==> config.mk <==
export PLATFORM = asap7
export DESIGN_NAME = isr_sched
export DESIGN_NICKNAME = d
export VERILOG_FILES = /design/src/rtl/isr_sched_pkg.sv /design/src/rtl/isr_rr_arb.sv /design/src/rtl/isr_sched.sv
export SDC_FILE = /design/constraint.sdc
export NUM_CORES = 1
export LEC_CHECK = 0
export ABC_AREA = 1
export BUFFER_PORTS_ARGS = -buffer_cell BUFx4_ASAP7_75t_R
export CAP_MARGIN = 20
export CORE_AREA = 2.5 2.5 59.6 59.8
export CORNER = TC
export CTS_CLUSTER_DIAMETER = 15
export CTS_CLUSTER_SIZE = 20
export DETAILED_ROUTE_END_ITERATION = 10
export DIE_AREA = 0 0 62.1 62.3
export PLACE_DENSITY = 0.36
export SYNTH_ARGS = -nofsm -noshare
export SYNTH_HDL_FRONTEND = slang
export SYNTH_SLANG_ARGS = --single-unit
==> constraint.sdc <==
# times in ps, capacitances in fF
create_clock -name clk -period 1210 [get_ports clk]
set_input_delay 60.5 -clock clk [delete_from_list [all_inputs] [get_ports clk]]
set_output_delay 60.5 -clock clk [all_outputs]
set_load 0.5 [all_outputs]
==> src/rtl/isr_sched_pkg.sv <==
// Shared types and default sizes for the square-root core scheduler.
package isr_sched_pkg;

   typedef enum logic [1:0] {
      IDLE   = 2'd0,
      LAUNCH = 2'd1,
      WAIT   = 2'd2,
      RESP   = 2'd3
   } state_t;

   localparam int DEF_NREQ    = 4;
   localparam int DEF_DIN_W   = 256;
   localparam int DEF_VOUT_W  = 128;
   localparam int DEF_ROUT_W  = 129;
   localparam int DEF_TIMEOUT = 512;

   function automatic int wrap_idx(input int i, input int n);
      return (i >= n) ? i - n : i;
   endfunction

endpackage

==> src/rtl/isr_rr_arb.sv <==
// Combinational round-robin picker: first valid requester strictly after ptr, wrapping.
module isr_rr_arb
   import isr_sched_pkg::*;
#(
   parameter int NREQ = DEF_NREQ
)(
   input  logic [NREQ-1:0]         valid,
   input  logic [$clog2(NREQ)-1:0] ptr,
   output logic [NREQ-1:0]         grant,
   output logic [$clog2(NREQ)-1:0] idx,
   output logic                    any
);

   localparam int IDX_W = $clog2(NREQ);

   always_comb begin
      int j;
      grant = '0;
      idx   = '0;
      any   = 1'b0;
      j     = 0;
      for (int k = 1; k <= NREQ; k++) begin
         j = wrap_idx(int'(ptr) + k, NREQ);
         if (!any && valid[j]) begin
            any      = 1'b1;
            grant[j] = 1'b1;
            idx      = IDX_W'(j);
         end
      end
   end

endmodule

==> src/rtl/isr_sched.sv <==
// Shares one integer-square-root core among NREQ requesters: round-robin grant,
// one operation in flight, per-operation watchdog.
module isr_sched
   import isr_sched_pkg::*;
#(
   parameter int NREQ    = DEF_NREQ,
   parameter int DIN_W   = DEF_DIN_W,
   parameter int VOUT_W  = DEF_VOUT_W,
   parameter int ROUT_W  = DEF_ROUT_W,
   parameter int TIMEOUT = DEF_TIMEOUT
)(
   input  logic                    clk,
   input  logic                    reset,
   input  logic [NREQ-1:0]         req_valid,
   input  logic [NREQ*DIN_W-1:0]   req_data,
   output logic [NREQ-1:0]         req_ready,
   output logic [DIN_W-1:0]        core_din,
   output logic                    core_calcen,
   output logic                    core_clken,
   input  logic [VOUT_W-1:0]       core_vout,
   input  logic [ROUT_W-1:0]       core_rout,
   input  logic                    core_calcend,
   input  logic                    core_idle,
   output logic                    rsp_valid,
   input  logic                    rsp_ready,
   output logic [$clog2(NREQ)-1:0] rsp_id,
   output logic [VOUT_W-1:0]       rsp_root,
   output logic [ROUT_W-1:0]       rsp_rem,
   output logic                    rsp_err,
   output logic                    busy,
   output logic                    err_sticky
);

   localparam int IDX_W = $clog2(NREQ);
   localparam int WD_W  = $clog2(TIMEOUT);

   state_t            state;
   logic [IDX_W-1:0]  ptr;
   logic [WD_W-1:0]   wdog;
   logic [NREQ-1:0]   grant;
   logic [IDX_W-1:0]  grant_idx;
   logic              grant_any;
   logic              take;

   isr_rr_arb #(.NREQ(NREQ)) u_arb (
      .valid (req_valid),
      .ptr   (ptr),
      .grant (grant),
      .idx   (grant_idx),
      .any   (grant_any)
   );

   // Accept is combinational so the requester sees it in the same cycle its data is captured.
   assign take      = (state == IDLE) && grant_any && core_idle && !reset;
   assign req_ready = take ? grant : '0;
   assign busy      = (state != IDLE);

   always_ff @(posedge clk) begin
      if (reset) begin
         state       <= IDLE;
         ptr         <= IDX_W'(NREQ - 1);
         wdog        <= '0;
         core_din    <= '0;
         core_calcen <= 1'b0;
         core_clken  <= 1'b0;
         rsp_valid   <= 1'b0;
         rsp_id      <= '0;
         rsp_root    <= '0;
         rsp_rem     <= '0;
         rsp_err     <= 1'b0;
         err_sticky  <= 1'b0;
      end else begin
         core_clken  <= 1'b1;
         core_calcen <= 1'b0;
         case (state)
            IDLE: begin
               if (take) begin
                  core_din    <= req_data[int'(grant_idx)*DIN_W +: DIN_W];
                  rsp_id      <= grant_idx;
                  ptr         <= grant_idx;
                  core_calcen <= 1'b1;
                  state       <= LAUNCH;
               end
            end
            LAUNCH: begin
               wdog  <= '0;
               state <= WAIT;
            end
            WAIT: begin
               // A calcend arriving on the final watchdog cycle still counts as success.
               if (core_calcend) begin
                  rsp_root  <= core_vout;
                  rsp_rem   <= core_rout;
                  rsp_err   <= 1'b0;
                  rsp_valid <= 1'b1;
                  state     <= RESP;
               end else if (wdog == WD_W'(TIMEOUT - 1)) begin
                  rsp_root   <= '0;
                  rsp_rem    <= '0;
                  rsp_err    <= 1'b1;
                  err_sticky <= 1'b1;
                  rsp_valid  <= 1'b1;
                  state      <= RESP;
               end else begin
                  wdog <= wdog + 1'b1;
               end
            end
            RESP: begin
               if (rsp_ready) begin
                  rsp_valid <= 1'b0;
                  state     <= IDLE;
               end
            end
            default: state <= IDLE;
         endcase
      end
   end

endmodule

After elaboration in Yosys (flattened, before gate mapping)
Index checks and enable logic that the tools add are counted.
{ "word_totals": {"regBits": 533, "latchBits": 0, "ram_bits": 0, "romBits": 0, "wordCells": 130, "n_memories": 0} }
{ "op_classes": {"add_sub_neg": 9, "n_mul": 0, "n_div": 0, "order_cmp": 12, "n_eq_ne": 9, "shift": 1, "n_mux": 56, "bitwise_logic": 5, "reduce_logical": 26} }
{ "op_table": {"columns": ["op", "count"], "rows": [
  ["variable part select 1024 x 11 -> 256 bit", 1],
  ["2-to-1 mux 129 bit", 2],
  ["2-to-1 mux 128 bit", 2],
  ["greater-or-equal comparator 32 x 1 -> 1 bit (second input constant)", 4],
  ["greater-or-equal comparator 32 x 4 -> 1 bit (second input constant)", 4],
  ["< comparator 32 x 4 -> 1 bit (second input constant)", 4],
  ["2-to-1 mux 32 bit", 4],
  ["subtractor 32 x 4 -> 32 bit (second input constant)", 4],
  ["2-to-1 mux 1 bit", 22],
  ["2-to-1 mux 4 bit", 5],
  ["2-to-1 mux 9 bit", 2],
  ["case mux 9 bit (2 select lines)", 1],
  ["2-to-1 mux 2 bit", 8],
  ["bitwise OR 4 bit", 3],
  ["AND reduction 3 bit", 4],
  ["logical AND 1 bit", 10],
  ["adder 9 x 1 -> 9 bit (second input constant)", 1],
  ["== test 9 bit (second input constant)", 1],
  ["binary-select mux 1 bit (select 2 bit)", 4],
  ["demux 1 bit (select 2 bit)", 4],
  ["!= test 2 bit (second input constant)", 4],
  ["case mux 2 bit (4 select lines)", 1],
  ["nonzero test 2 bit", 4],
  ["adder 2 x 2 -> 3 bit (second input constant)", 2],
  ["11 further kinds", 17]
]} }

Logic depth before layout (Yosys ltp)
Gate-level depths: netlist of the first run.
{ "depth": {"ltp_word": 21, "depth_mapped": 16} }

Modules after synthesis
Synthesis of the first run repeated with hierarchy kept, for this count alone.
{ "hier_totals": {"cells_unflattened": 4407, "hier_area_um2": 490.967} }
{ "by_module_without_submodules": {"columns": ["mod", "instances", "cells_each", "area_each_um2", "seq_area_each_um2"], "rows": [
  ["isr_sched", 1, 4331, 483.371, 155.423],
  ["isr_rr_arb", 1, 76, 7.596, 0.000]
]} }

Worst setup path before layout of the first run
OpenSTA, ideal clock, no wires.
{ "synth_path": {"kind": "reg-to-reg", "startpoint": "register ptr[1]", "endpoint": "register core_din[118]", "setup_ps": 21.5, "t_arrival_ps": 386.4, "required_ps": 1188.5, "setup_slack_ps": 802.1, "path_stages_with_launch": 16, "n_path_buf": 4, "period_less_slack_ps": 407.9, "cell_sequence": "DFFHQNx1 > BUFx3 > INVx1 > OAI21x1 > NAND2x1 > INVx1 > OAI21x1 > INVx1 > AOI21x1 > BUFx3 > BUFx6f > BUFx3 > NOR2x1 > NOR2x1 > AOI21x1 > AOI21x1"} }
{ "synth_via": {"elab_chain_len": 20, "word_cells_on_any_way": 47, "cone_classes": "8 x add/sub; 4 x order compare; 1 x shift; 24 x mux; 10 x reduce/logical"} }
{ "synth_rtl": {"columns": ["element", "line", "source"], "rows": [
  ["start, declared", "isr_sched.sv:38", "logic [IDX_W-1:0] ptr;"],
  ["start signal, assigned", "isr_sched.sv:61", "ptr <= IDX_W'(NREQ - 1);"],
  ["start signal, assigned", "isr_sched.sv:80", "ptr <= grant_idx;"],
  ["parallel branches: the longest is 20 deep, another holds subtractor 32 x 4 -> 32 bit", null, null],
  ["end signal, assigned", "isr_sched.sv:78", "core_din <= req_data[int'(grant_idx)*DIN_W +: DIN_W];"],
  ["end, declared", "isr_sched.sv:17", "output logic [DIN_W-1:0] core_din,"]
]} }
Several ways; the timed one is not identified. The select of a mux whose other input is x is not followed.
A chain may end at the register's enable or synchronous reset.

Worst setup path after layout of the first run
{ "layout_path": {"startpoint": "register ptr[0]", "endpoint": "register core_din[228]"} }
The elaborated chain is that of the path after synthesis.

==> impl_metrics.ini, run 1 <==
[power_and_ir_drop]
p_sw_uw = 1440
p_leak_uw = 0.813
seq_power_share_pct = 22.0
vdd_drop_max_mv = 2.19
power_frac_clock_pct = 17.7
p_per_area_mw_per_mm2 = 4080
power_uw = 3310
switching_share_pct = 43.5
pwr-share-comb_pct = 60.4
p_int_uw = 1870

[logic_synthesis]
syn_avg_cell_area_um2 = 0.114
synthCells = 4690
yosys-top-cells-count = 904 x AOI21x1, 823 x NAND2x1, 549 x INVx1
ys_top_cells_by_area = DFFHQNx1 29%, AOI21x1 20%, NAND2x1 13%
yosysSeqAreaShare_pct = 29.0
async_flop_share_pct = 0
synth_top_area_share_pct = 29.0
synth_nets = 5980
ys_ff_latch = 533
synthFlopType = DFFHQNx1
yosysMostFrequentCell = AOI21x1
yosys.area.top_type = DFFHQNx1
synth.distinct_cells = 31
yosys_warnings = 1
syn-cell-area_um2 = 537

[global_routing]
use_m4_pct = 6.58
first_global_vias = 50014
grt-ovfl-total = 0
grt_use_m2_pct = 20.4
busiest_layer = M2
use_m3_pct = 20.3
grt_max_degree = 117
grt_pass1_wl_mm = 46.2
track_usage_pct = 10.8

[detailed_routing]
drt-vias-per-instance = 7.08
wl_mm = 36.6
drt_iter0_markers = 597
first_pass_iters = 5
wl_per_cell_um = 4.67
drc = 0
via_count = 55511
postRouteAntennaNets = 0

[cts]
cts_hold_buf = 959
clockBufferDepth = 3
clk_latency_ps = 100
cts_buffers = 38
htreeDepth = 2
clockRootBuffer = BUFx16f
clk_transition_reported_paths_ps = 27
cts_tree = built
postCtsSetupBuffers = 0
cts_resized = 0
cts_num_sinks = 533

[timing]
relSlewSlack_pct = -1.53
grt_setup_unrepaired = no
hold_viol = 0
final-max-slew-violation-count = 13
max_freq_mhz = 1310
fin_crit_sh_pct = 62.9
tns_ps = 0
tightest_slew_ps = 325
period_needed_ps = 761
setup_violations = 0
clock-skew-final_ps = 11.2
layout_setup_ws_ps = 449

[placement]
dp_hpwl_mm = 30.2
gp_congestion = 0.627
preCtsSetupSlack_ps = 498
placed_cells = 6821
placed_cell_area_um2 = 718
portBuffers = 1814

[worst_setup_path]
cp-end-kind = flop
cp.required_ps = 1293
cp.arrival_ps = 844
startpoint_type = flop
path_class = reg2reg
crit_fanout = 63

[layout]
n_antenna_cell = 0
final_nets = 8482
fin_cells = 7845
area_growth_pct = 51.3
drive_gt1_share_pct = 43.7
fill_cells = 15396
final_area_um2 = 812

[floorplan]
num_rows = 211
io_pins = 1815
dieHeight_um = 62.3
die_w_um = 62.1
start_util_pct = 16.5
die-area_mm2 = 0.00387
core_mm2 = 0.00325

[min_path]
hold_path.class = in2reg

[run_status]
status = finished, violations left
violations = slew limit

[flow_run]
maxCapViolCount = 0
==> power groups by stage <==
stage	Clock [µW]	Combinational [µW]	Sequential, µW
floorplan	0	1290	741
global placement	0	1830	748
detailed placement	0	1830	748
CTS	598	2010	729
global route	615	2110	731
finish	586	2000	728
==> kinds of logic (layout without fill, tap and decap cells) <==
kind of cell	count (synthesis)	count (layout)	share of synthesized area, %
AND/OR/NAND/NOR	1701	1701	30.0
AO/OA/AOI/OAI	1507	1507	30.6
buffers and inverters	944	3464	10.3
flip-flops	533	533	29.0
XOR/XNOR	5	5	0.149
==> final timing paths <==
| check | from | endpoint | slack, ps | depth (start not counted) |
|---|---|---|---|---|
| max | ptr[0]$_SDFFE_PP1P_ | core_din[228]$_SDFFE_PP0P_ | 449 | 13 |
| min | core_vout[35] | rsp_root[35]$_SDFFE_PP0P_ | 11 | 4 |
| max reg2reg | ptr[0]$_SDFFE_PP1P_ | core_din[228]$_SDFFE_PP0P_ | 449 | 13 |
| min reg2reg | rsp_id[1]$_SDFFE_PP0P_ | rsp_id[1]$_SDFFE_PP0P_ | 59 | 1 |
==> metal layers <==
metal / routed length [µm] / vias to the layer above
M7: 0 / -
M6: 0 / 0
M3: 15900 / 3735
M5: 3620 / 4
M1: - / 19931
M2: 12300 / 30679
M4: 4800 / 1162
==> placed cells by master, fill, tap and decap left out, drive strengths merged <==
| cell | count |
|---|---|
| OA21 | 49 |
| AO21 | 383 |
| OR2 | 3 |
| NAND2 | 825 |
| XNOR2 | 1 |
| AND4 | 2 |
| DFFHQN | 533 |
| XOR2 | 4 |
| AND2 | 168 |
| NOR2 | 435 |
| BUF | 2896 |
| OR3 | 4 |
| NOR3 | 4 |
| AOI221 | 1 |
| AND3 | 100 |
| NAND3 | 160 |
| CKINVDC | 5 |
| OAI21 | 165 |
| OA211 | 2 |
| AOI21 | 904 |
| INV | 563 |
| AOI211 | 3 |
==> per-stage QoR <==
stage	hold WS [ps]	utilization [%]
final	10.8	25.0
after detailed placement	61.0	22.1
after global placement	61.1	22.1
after global routing	0.269	25.0
after floorplan	57.1	-
after CTS	0.00257	24.9
==> critical path, cell delays in order (launching register included) <==
cell and delay, ps:
DFFHQNx1 132, NOR2x1 52, OAI21x1 40, NAND2x2 32, NOR3x2 28, INVx2 15
OAI21x1 45, BUFx3 92, BUFx10 61, BUFx24 38, AND2x2 47, AOI21x1 11
AOI21x1 17, BUFx2 24
==> cell type report <==
cell class	count	area, µm²	share of cell area (%)
clock buffers	43	17.6	2.17
clock inverters	15	2.97	0.366
inverters	553	24.3	3.00
multi-input cells	3213	326	40.2
flip-flops and latches	533	155	19.1
well taps	635	18.5	2.28
repair buffers	2853	267	32.9
==> registers in the layout, indices dropped and copies added (netlist names) <==
| signal | flops |
|---|---|
| core_clken | 1 |
| rsp_root | 128 |
| wdog | 9 |
| rsp_id | 2 |
| ptr | 2 |
| rsp_valid | 1 |
| core_calcen | 1 |
| rsp_rem | 129 |
| err_sticky | 1 |
| state | 2 |
| rsp_err | 1 |
| core_din | 256 |
Power figures use the tool's default switching activity.
==> inputs of run 2 (changes only) <==
- PLACE_DENSITY: 0.36 -> 0.37
- clock period: 1210 -> 650 ps (I/O delays scaled with it)
==> impl_metrics.ini, run 2 (synthesis results as in run 1) <==
[cts]
cts_num_sinks = 533
cts_hold_buf = 1398
clockRootBuffer = BUFx16f
cts_buffers = 41
clockBufferDepth = 3
clk_latency_ps = 94
clk_transition_reported_paths_ps = 17
cts_tree = built
postCtsSetupBuffers = 0
htreeDepth = 2

[global_routing]
first_global_vias = 52849
grt-ovfl-total = 0
grt_max_degree = 92
track_usage_pct = 10.9
grt_pass1_wl_mm = 46.9

[floorplan]
num_rows = 211
io_pins = 1815
die_w_um = 62.1
dieHeight_um = 62.3
die-area_mm2 = 0.00387
core_mm2 = 0.00325
start_util_pct = 16.5

[timing]
tns_ps = 0
final-max-slew-violation-count = 0
tightest_slew_ps = 300
setup_violations = 0
relSlewSlack_pct = 6.28
clock-skew-final_ps = 8.08
hold_viol = 0
max_freq_mhz = 1620
grt_setup_unrepaired = no
layout_setup_ws_ps = 32.2
fin_crit_sh_pct = 95.0
period_needed_ps = 618
whs_ps = 8.35

[worst_setup_path]
cp.arrival_ps = 699
startpoint_type = flop
path_class = reg2reg
max_stage_delay_ps = 95
r2r_setup_slack_ps = 32
crit_slowest_cell = DFFHQNx1
cp.required_ps = 731
crit_chain = BUFx3 -> NOR2x1 -> OAI21x1 -> NAND2x1 -> INVx1 -> OAI21x1 -> INVx1 -> AOI21x1 -> BUFx10 -> BUFx3 -> NOR2x1 -> NOR2x1 -> BUFx2 -> AOI21x1 -> BUFx2 -> AOI21x1 -> BUFx2
critPathTopFamily = buffers and inverters
critPathBufInv = 8
crit_fanout = 51
cp-end-kind = flop

[power_and_ir_drop]
power_uw = 6660
p_leak_uw = 0.950
p_sw_uw = 2810
seq_power_share_pct = 20.4
p_per_area_mw_per_mm2 = 7300
pwr-share-comb_pct = 62.3
p_int_uw = 3840
vdd_drop_max_mv = 2.59
power_frac_clock_pct = 17.3
switching_share_pct = 42.2

[layout]
max_flop_register = core_din
area_growth_pct = 70.0
drive_gt1_share_pct = 52.5
final_nets = 9815
top_regs = core_din x256, rsp_rem x129, rsp_root x128
fin_cells = 9181
layout_commonest_cell = BUFx2
multi_input_area_um2 = 326
largest_reg_flops = 256
ff_latch_area_um2 = 155
fill_cells = 16262
layout_common_cells = 2212 x BUFx2, 1813 x BUFx4, 904 x AOI21x1, 823 x NAND2x1, 547 x INVx1
n_antenna_cell = 0

[flow_run]
maxCapViolCount = 0

[placement]
portBuffers = 1814
gp_congestion = 0.612
placed_cells = 6906
preCtsSetupSlack_ps = 83.6
dp_hpwl_mm = 31.0

[min_path]
hold_path.class = in2reg

[detailed_routing]
drt_iter0_markers = 575
first_pass_iters = 5
postRouteAntennaNets = 0
via_count = 61042
drt-vias-per-instance = 6.65
drc = 0
wl_per_cell_um = 4.04
wl_mm = 37.1

[run_status]
status = finished, final reports clean
## run 2: changes by cell type in the layout (fill, tap and decap cells not counted), moves of 2 or more
cell,delta
CKINVDCx8,+2
INVx5,-4
BUFx24,-4
BUFx6f,+19
BUFx10,+10
CKINVDCx12,+2
BUFx2,+1251
BUFx3,+59
INVx3,+3
## run 2: path summary, 6_finish.rpt
check	from	endpoint	cells past startpoint
worst max-delay path	ptr[0]$_SDFFE_PP1P_	core_din[216]$_SDFFE_PP0P_	17
worst min-delay path	req_data[201]	core_din[201]$_SDFFE_PP0P_	4
worst max register to register	ptr[0]$_SDFFE_PP1P_	core_din[216]$_SDFFE_PP0P_	17
worst min register to register	rsp_id[1]$_SDFFE_PP0P_	rsp_id[1]$_SDFFE_PP0P_	1
## run 2: area by class of cell
type                    instances  share of cell area [%]
clock buffers                  48                    2.09
clock inverters                16                   0.404
inverters                     553                    2.67
multi-input cells            3213                    35.8
flip-flops and latches        533                    17.0
well taps                     635                    2.03
repair buffers               4183                    40.0
## run 2: worst min-delay path: stages
cell and delay [ps]:
BUFx4 22, AO21x1 19, NAND3x1 26, AOI21x1 16
## run 2: power groups by stage
| stage | Clock [µW] | Sequential [µW] | Combinational [µW] |
|---|---|---|---|
| global route | 1200 | 1360 | 4360 |
| global placement | 0 | 1390 | 3490 |
| finish | 1150 | 1360 | 4150 |
| floorplan | 0 | 1380 | 2410 |
| CTS | 1170 | 1360 | 3840 |
| detailed placement | 0 | 1390 | 3500 |
## run 2: metal layers
layer  GRT usage (%)  routed length, µm  vias up
M7                 0                  0        -
M6                 0                 16        2
M5              6.79               3730       20
M4              7.11               5000     1148
M3              20.1              16100     3848
M2              20.1              12200    33423
M1                 -                  -    22601
## run 2: through the flow
step | instance area [µm²] | util, %
floorplan | 537 | -
global placement | 728 | 22.4
detailed placement | 728 | 22.4
CTS | 852 | 26.2
global route | 912 | 28.1
finish | 912 | 28.1
==> inputs of run 3 (changes only) <==
- GPL_TIMING_DRIVEN: default -> 0
- PLACE_DENSITY: 0.37 -> 0.47
==> impl_metrics.ini, run 3 (synthesis results as in run 1) <==
[floorplan]
num_rows = 211
die_w_um = 62.1
start_util_pct = 16.5
io_pins = 1815
core_mm2 = 0.00325
die-area_mm2 = 0.00387
dieHeight_um = 62.3

[power_and_ir_drop]
p_sw_uw = 2890
seq_power_share_pct = 20.2
p_leak_uw = 0.958
p_int_uw = 3810
switching_share_pct = 43.1
pwr-share-comb_pct = 63.6
power_uw = 6700
power_frac_clock_pct = 16.3
p_per_area_mw_per_mm2 = 7260
vdd_drop_max_mv = 3.03

[detailed_routing]
drt-vias-per-instance = 6.59
wl_per_cell_um = 4.08
wl_m4_mm = 5.39
via_count = 61981
wl_mm = 38.4
wl_m2_mm = 11.6
first_pass_iters = 4
wl_m3_mm = 17.5
drt_iter0_markers = 632
drc = 0
postRouteAntennaNets = 0

[worst_setup_path]
rr_worst_depth = 15
crit_fanout = 10
cp.arrival_ps = 676
startpoint_type = flop
cp-end-kind = flop
cp.required_ps = 731
path_class = reg2reg
r2r_setup_slack_ps = 55

[min_path]
hold_path.class = in2reg
hold-path-cell-count = 6

[global_routing]
first_global_vias = 53997
grt_max_degree = 21
grt_pass1_wl_mm = 48.0
track_usage_pct = 11.3
grt-ovfl-total = 0

[timing]
tightest_slew_ps = 148
setup_violations = 0
final-max-slew-violation-count = 0
layout_setup_ws_ps = 54.8
clock-skew-final_ps = 9.13
tns_ps = 0
grt_setup_unrepaired = no
hold_viol = 0
relSlewSlack_pct = 53.8
fin_crit_sh_pct = 91.6
max_freq_mhz = 1680
period_needed_ps = 595

[cts]
cts_buffers = 37
cts_tree = built
cts_num_sinks = 533
clockBufferDepth = 3
clk_latency_ps = 96
clockRootBuffer = BUFx16f
clk_transition_reported_paths_ps = 16
postCtsSetupBuffers = 0
htreeDepth = 2

[layout]
largest_reg_flops = 256
top_regs = core_din x256, rsp_rem x129, rsp_root x128
n_antenna_cell = 0
final_area_um2 = 922
max_flop_register = core_din
layout_common_cells = 2520 x BUFx2, 1816 x BUFx4, 904 x AOI21x1, 823 x NAND2x1, 549 x INVx1
multi_input_area_um2 = 326
layout_commonest_cell = BUFx2
fin_cells = 9406
fill_cells = 15476
area_growth_pct = 71.8
ff_latch_area_um2 = 155
drive_gt1_share_pct = 53.7
final_nets = 10043

[placement]
placed_cells = 7139
placed_cell_area_um2 = 740
portBuffers = 1814
preCtsSetupSlack_ps = 38.6
dp_hpwl_mm = 33.4
gp_congestion = 0.631

[run_status]
status = finished, final reports clean

[flow_run]
maxCapViolCount = 0
==> run 3: cell count changes in the layout (fill, tap and decap cells not counted), moves of 2 or more <==
cell / change
BUFx10: -14
BUFx6f: -37
BUFx4: +3
BUFx3: -50
INVx3: -3
INVx5: +2
INVx1: +2
INVx4: -2
BUFx24: -3
BUFx2: +308
CKINVDCx8: -2
BUFx4f: +21
==> run 3: final timing paths <==
kind,startpoint,to
max,ptr[0]$_SDFFE_PP1P_,core_din[225]$_SDFFE_PP0P_
min,req_data[621],core_din[109]$_SDFFE_PP0P_
max reg2reg,ptr[0]$_SDFFE_PP1P_,core_din[225]$_SDFFE_PP0P_
min reg2reg,rsp_id[1]$_SDFFE_PP0P_,rsp_id[1]$_SDFFE_PP0P_
==> run 3: timing repair <==
| action | CTS | global route |
|---|---|---|
| resized for setup | 0 | 1 |
| hold endpoints to repair | 517 | 196 |
| endpoints found under the setup margin | 0 | 2 |
| hold buffers | 1442 | 768 |
==> run 3: routing by layer <==
metal	vias up	share of wire, %	GRT usage [%]
M7	-	0	0
M6	2	0.044	0.0239
M5	22	9.9	6.80
M4	1297	14	7.39
M3	4408	46	22.2
M2	33200	30	19.4
M1	23052	-	-
==> run 3: area by class of cell <==
| cell class | instances | area share, % |
|---|---|---|
| Buffer | 391 | 3.35 |
| Clock buffer | 44 | 1.96 |
| Clock inverter | 13 | 0.275 |
| Inverter | 553 | 2.63 |
| Multi-Input combinational cell | 3213 | 35.4 |
| Sequential cell | 533 | 16.9 |
| Tap cell | 635 | 2.01 |
| Timing Repair Buffer | 4024 | 37.5 |
==> run 3: metrics by stage <==
step	hold slack, ps	utilization, %
after detailed placement	62.1	22.8
after floorplan	42.6	-
after global placement	61.0	22.8
after global routing	-1.91	28.4
after CTS	-37.0	26.7
final	5.44	28.4
==> run 3: power groups by stage <==
stage	logic, µW	registers [µW]	clock network (µW)
final	4260	1350	1090
after global routing	4460	1350	1130
after CTS	3990	1350	1100
after detailed placement	3630	1380	0
after global placement	3620	1390	0
after floorplan	2410	1380	0
==> run 3: worst max-delay path, cell delays in order, from the launching register on <==
cell	delay (ps)
DFFHQNx1	53
BUFx6f	27
XOR2x2	45
OAI21x1	15
NAND2x1	44
NOR3x2	38
NAND3x2	54
BUFx2	77
BUFx2	66
AOI21x1	22
NOR2x1	16
BUFx2	21
AOI21x1	9
BUFx2	24
AOI21x1	11
BUFx2	22
